<file path="config.mk">
export PLATFORM = ihp-sg13g2
export DESIGN_NAME = key_input_conditioner
export DESIGN_NICKNAME = d
export VERILOG_FILES = /design/src/rtl/key_input_conditioner.sv
export SDC_FILE = /design/constraint.sdc
export NUM_CORES = 1
export LEC_CHECK = 0
export BUFFER_PORTS_ARGS = -buffer_cell sg13g2_buf_2
export CAP_MARGIN = 20
export CELL_PAD_IN_SITES_DETAIL_PLACEMENT = 1
export CELL_PAD_IN_SITES_GLOBAL_PLACEMENT = 1
export CORE_MARGIN = 25
export CORE_UTILIZATION = 45
export DETAILED_ROUTE_END_ITERATION = 16
export PLACE_DENSITY_LB_ADDON = 0.1
export SLEW_MARGIN = 20
export SYNTH_ARGS = -nofsm -noshare
export SYNTH_HDL_FRONTEND = slang
export SYNTH_SLANG_ARGS = --single-unit
export TNS_END_PERCENT = 1
</file>
<file path="constraint.sdc">
create_clock -name clk -period 1.2 [get_ports clk]
set_clock_uncertainty 0.1 [all_clocks]
set_input_delay 0.06 -clock clk [delete_from_list [all_inputs] [get_ports clk]]
set_output_delay 0.06 -clock clk [all_outputs]
set_load 0.02 [all_outputs]
</file>
<file path="src/rtl/key_input_conditioner.sv">
// Keypad conditioner: two-flop synchronizer, per-key sampled debounce and
// press/release/long-press pulse generation with a registered any-key flag.
module key_input_conditioner #(
  parameter int N_KEYS       = 12,
  parameter int DB_SAMPLES   = 8,
  parameter int LONG_SAMPLES = 1000
) (
  input  logic              clk,
  input  logic              rst,
  input  logic              tick_sample,
  input  logic [N_KEYS-1:0] key_raw,
  output logic [N_KEYS-1:0] key_level,
  output logic [N_KEYS-1:0] key_press,
  output logic [N_KEYS-1:0] key_release,
  output logic [N_KEYS-1:0] key_long,
  output logic              key_any
);

  localparam int              CW       = $clog2(DB_SAMPLES + 1);
  localparam logic [CW-1:0]   DB_LAST  = CW'(DB_SAMPLES - 1);
  localparam logic [CW-1:0]   DB_ONE   = CW'(1);
  localparam logic [CW-1:0]   DB_ZERO  = CW'(0);
  localparam logic [15:0]     LONG_MAX = 16'(LONG_SAMPLES);
  localparam logic [15:0]     LONG_PRE = 16'(LONG_SAMPLES - 1);

  logic [N_KEYS-1:0]          sync1_q;
  logic [N_KEYS-1:0]          sync2_q;

  logic [N_KEYS-1:0][CW-1:0]  db_cnt_q;
  logic [N_KEYS-1:0][CW-1:0]  db_cnt_d;
  logic [N_KEYS-1:0][15:0]    hold_q;
  logic [N_KEYS-1:0][15:0]    hold_d;
  logic [N_KEYS-1:0]          level_q;
  logic [N_KEYS-1:0]          level_d;
  logic [N_KEYS-1:0]          press_q;
  logic [N_KEYS-1:0]          press_d;
  logic [N_KEYS-1:0]          release_q;
  logic [N_KEYS-1:0]          release_d;
  logic [N_KEYS-1:0]          long_q;
  logic [N_KEYS-1:0]          long_d;
  logic                       any_q;
  logic                       any_d;

  // Two-flop synchronizer for the asynchronous raw key lines.
  always_ff @(posedge clk or negedge rst) begin
    if (!rst) begin
      sync1_q <= '0;
      sync2_q <= '0;
    end else begin
      sync1_q <= key_raw;
      sync2_q <= sync1_q;
    end
  end

  // Per-key debounce, hold counting and single-cycle event pulses.
  always_comb begin
    db_cnt_d  = db_cnt_q;
    hold_d    = hold_q;
    level_d   = level_q;
    press_d   = '0;
    release_d = '0;
    long_d    = '0;
    for (int k = 0; k < N_KEYS; k++) begin
      if (tick_sample) begin
        if (sync2_q[k] == level_q[k]) begin
          db_cnt_d[k] = DB_ZERO;
        end else if (db_cnt_q[k] == DB_LAST) begin
          db_cnt_d[k]  = DB_ZERO;
          level_d[k]   = ~level_q[k];
          press_d[k]   = ~level_q[k];
          release_d[k] = level_q[k];
        end else begin
          db_cnt_d[k] = db_cnt_q[k] + DB_ONE;
        end

        // A release clears the hold count and wins over a coincident long pulse.
        if (!level_q[k]) begin
          hold_d[k] = 16'd0;
        end else if (!level_d[k]) begin
          hold_d[k] = 16'd0;
        end else if (hold_q[k] < LONG_MAX) begin
          hold_d[k] = hold_q[k] + 16'd1;
          long_d[k] = (hold_q[k] == LONG_PRE);
        end else begin
          hold_d[k] = hold_q[k];
        end
      end else begin
        db_cnt_d[k] = db_cnt_q[k];
        hold_d[k]   = hold_q[k];
      end
    end
    any_d = |level_d;
  end

  // Conditioner state and registered outputs.
  always_ff @(posedge clk or negedge rst) begin
    if (!rst) begin
      db_cnt_q  <= '0;
      hold_q    <= '0;
      level_q   <= '0;
      press_q   <= '0;
      release_q <= '0;
      long_q    <= '0;
      any_q     <= 1'b0;
    end else begin
      db_cnt_q  <= db_cnt_d;
      hold_q    <= hold_d;
      level_q   <= level_d;
      press_q   <= press_d;
      release_q <= release_d;
      long_q    <= long_d;
      any_q     <= any_d;
    end
  end

  assign key_level   = level_q;
  assign key_press   = press_q;
  assign key_release = release_q;
  assign key_long    = long_q;
  assign key_any     = any_q;

endmodule

</file>
==> reports/metrics.cfg <==
[run_status]
outcome = finished with violations
violations = negative setup slack

[cts]
cts_buffer_depth = 3
cts_buffers = 49
h-tree-depth = 3
cts.sinks = 313
cts_tree = done
cts.clk_slew.worst_paths_ns = 0.03
cts-root-buf = buf_8
clk_latency_ns = 0.31

[global_routing]
grt_pass1_vias = 13590
grt_overflow_total = 0
antenna_found_initial = 0
grt_usage_pct = 7.817
grt_pass1_wl_mm = 86.38
grt_max_degree = 9

[floorplan]
boundaryPins = 64
die_y_um = 297.7
core_area_mm2 = 0.06074
start_util_pct = 45.45
die_area_mm2 = 0.08862
rows = 65
die_x_um = 297.7
nWellTaps = 0

[sta]
drv_fanout = 0
worst_hold_slack_ns = 0.05261
maxSlewHeadroom_pct = 86.51
worst_slew_pin_slew_ns = 0.3381
final_hold_viol_count = 0
setup_slack_ns = -0.07478
setup_violations = 47
post-route-min-period_ns = 1.275
rsz0062_at_grt = true
fmax_ghz = 0.7844
fin_crit_sh_pct = 106.2
maxSlewViolCount = 0

[synth]
synth_nets = 1603
postSynthCellCount = 1588
ys_ff_latch = 313
synth_warnings = 1
synth_area_per_cell_um2 = 17.39
synth.yosys.seq_area_share_pct = 55.54
synth.distinct_cells = 34
syn_area_mm2 = 0.02761

[detailed_routing]
metal2_length_mm = 30.33
drc = 0
routed-wl-metal3_mm = 21.98
routed_via_density = 6.166
wirelength_mm = 52.96
drt_iter0_markers = 578
wl_per_cell_um = 26.00
ant_nets = 0
wl_metal4_um = 639
vias = 12560
first_pass_iters = 5

[place]
place_area_mm2 = 0.03097
place_ws_ns = -0.1282
gp_congestion = 0.4926
port_buffers = 63
hpwl_mm = 40.67

[power_and_ir_drop]
powerDensity_mw_per_mm2 = 745.0
ir_worst_vdd_mv = 11.00
total_leakage_power_nw = 1712

[run]
max-cap-violations = 0

[finish]
final_area_mm2 = 0.03362
area_growth_pct = 21.79
antenna_cells = 0
layout.nets = 2052
drive_gt1_share_pct = 15.22
final_util_pct = 55.36

[setup_path]
crit_slowest_cell = or4_1
slowest_delay_ns = 0.22
cp_top_family = simple AND/OR/NAND/NOR gates
critPathKind = register to register
critPathRequiredTime_ns = 1.28
worstPathCellList = or4_1 -> nor3_2 -> buf_2 -> buf_1 -> nand4_1 -> nand3b_1 -> o21ai_1
reg2regPathDepth = 7
cp-start-kind = register
r2r_slack_ns = -0.07
worst_setup_path_end_kind = register
r2r_start = hold_q[76]
path_buf_inv = 2
critPathArrivalTime_ns = 1.36
critical_path.max_fanout = 4
r2r-end = hold_q[68]

[worst_hold_path]
hp-class = input pin to asynchronous set/reset pin

==> power by group <==
part | switching [W] | internal (W)
sequential | 0.000155 | 0.0146
clock | 0.00299 | 0.00550
combinational | 0.00107 | 0.000716
==> through the flow <==
| step | instances | TNS, ns | power [W] |
|---|---|---|---|
| after CTS | 2033 | -1.460 | 0.02520 |
| after global routing | 2037 | -7.655 | 0.02581 |
| after detailed placement | 1968 | -6.060 | 0.01663 |
| final | 2037 | -1.273 | 0.02505 |
| after floorplan | 1588 | -0.6007 | 0.01580 |
| after global placement | 1968 | -3.900 | 0.01657 |
==> synthesized netlist by cell type, drive strengths merged <==
cell type,instances,area share (%)
nand3,88,2.9
mux2,38,2.5
a221oi,12,0.63
a21oi,90,3.0
or3,41,1.9
nand2b,28,0.92
a22oi,4,0.16
nor2,67,1.8
xor2,4,0.21
and3,39,1.8
inv,103,2.0
nand3b,19,0.87
nor3,71,2.5
xnor2,14,0.74
buf,125,4.0
dfrbpq,313,56
and4,20,1.1
nor4,36,1.6
nand2,92,2.4
or4,9,0.47
a21o,28,1.3
nor2b,45,1.5
or2,15,0.49
o21ai,151,5.0
and2,89,2.9
nand4,47,1.9
==> routing by layer <==
metal   up-vias  part of all wire, %  track usage [%]
Metal1     6662                    -                -
Metal2     5777                   57            20.21
Metal3      122                   42            11.86
Metal4        0                  1.2          0.06267
Metal5        -                    0                0
==> logic make-up (layout without fill, tap and decap cells) <==
| logic type | count (synthesis) | count (layout) | synth area share [%] |
|---|---|---|---|
| and+or+nand+nor | 706 | 706 | 24.90 |
| DFF | 313 | 313 | 55.54 |
| AOI/OAI and AO/OA | 285 | 285 | 10.05 |
| buffers and inverters | 228 | 677 | 6.059 |
| muxes | 38 | 38 | 2.497 |
| xor gates and xnor gates | 18 | 18 | 0.9464 |
==> layout by cell type, fill, tap and decap left out, types with 32 or more instances in the layout <==
master | netlist | final
buf_1 | 59 | 329
dfrbpq_1 | 313 | 310
o21ai_1 | 151 | 151
buf_2 | 57 | 133
inv_1 | 103 | 104
nand2_1 | 90 | 89
nand3_1 | 88 | 88
a21oi_1 | 87 | 84
and2_1 | 89 | 79
nor2_1 | 66 | 63
nor3_1 | 66 | 51
nand4_1 | 47 | 47
nor2b_1 | 45 | 45
buf_16 | 0 | 42
or3_1 | 41 | 41
mux2_1 | 38 | 35
buf_8 | 4 | 32
==> registers in the layout (all words and copies together) (netlist names) <==
name,count
db_cnt_q,48
key_release,12
sync1_q,12
key_press,12
key_any,1
hold_q,192
key_long,12
key_level,12
sync2_q,12
==> area by class of cell <==
class / instances / area [µm²]
Clock buffer: 50 / 2072
Timing Repair Buffer: 523 / 4741
Multi-Input combinational cell: 1047 / 10900
Sequential cell: 313 / 15340
Inverter: 103 / 560.7
Fill cell: 3907 / 27110
Clock inverter: 1 / 5.443
==> timing repair <==
item | 4_1_cts | 5_1_grt
gates resized for setup | 36 | 39
hold endpoints to repair | 12 | 0
pin swaps | 49 | 57
hold buffers | 12 | 0
setup endpoints to repair | 79 | 157
gates cloned | 0 | 0
setup buffers | 2 | 4
==> worst reg2reg max path, stage delays in order (launching register included) <==
cell and delay, ns:
dfrbpq_1 0.17, or4_1 0.22, nor3_2 0.13, buf_2 0.12
buf_1 0.08, nand4_1 0.13, nand3b_1 0.14, o21ai_1 0.05
==> worst max-delay path by stage <==
stage	slack, ns	to	from	depth (start not counted)
3_5_place_dp	-0.13	hold_q[152]	hold_q[154]	6
6_report	-0.07	hold_q[68]	hold_q[76]	7
2_1_floorplan	-0.09	hold_q[69]	hold_q[69]	8
4_1_cts	-0.08	hold_q[68]	hold_q[76]	7
3_3_place_gp	-0.13	key_any	tick_sample	7
5_1_grt	-0.15	hold_q[69]	hold_q[71]	5
No activity file was read; power rests on OpenSTA's default activity.
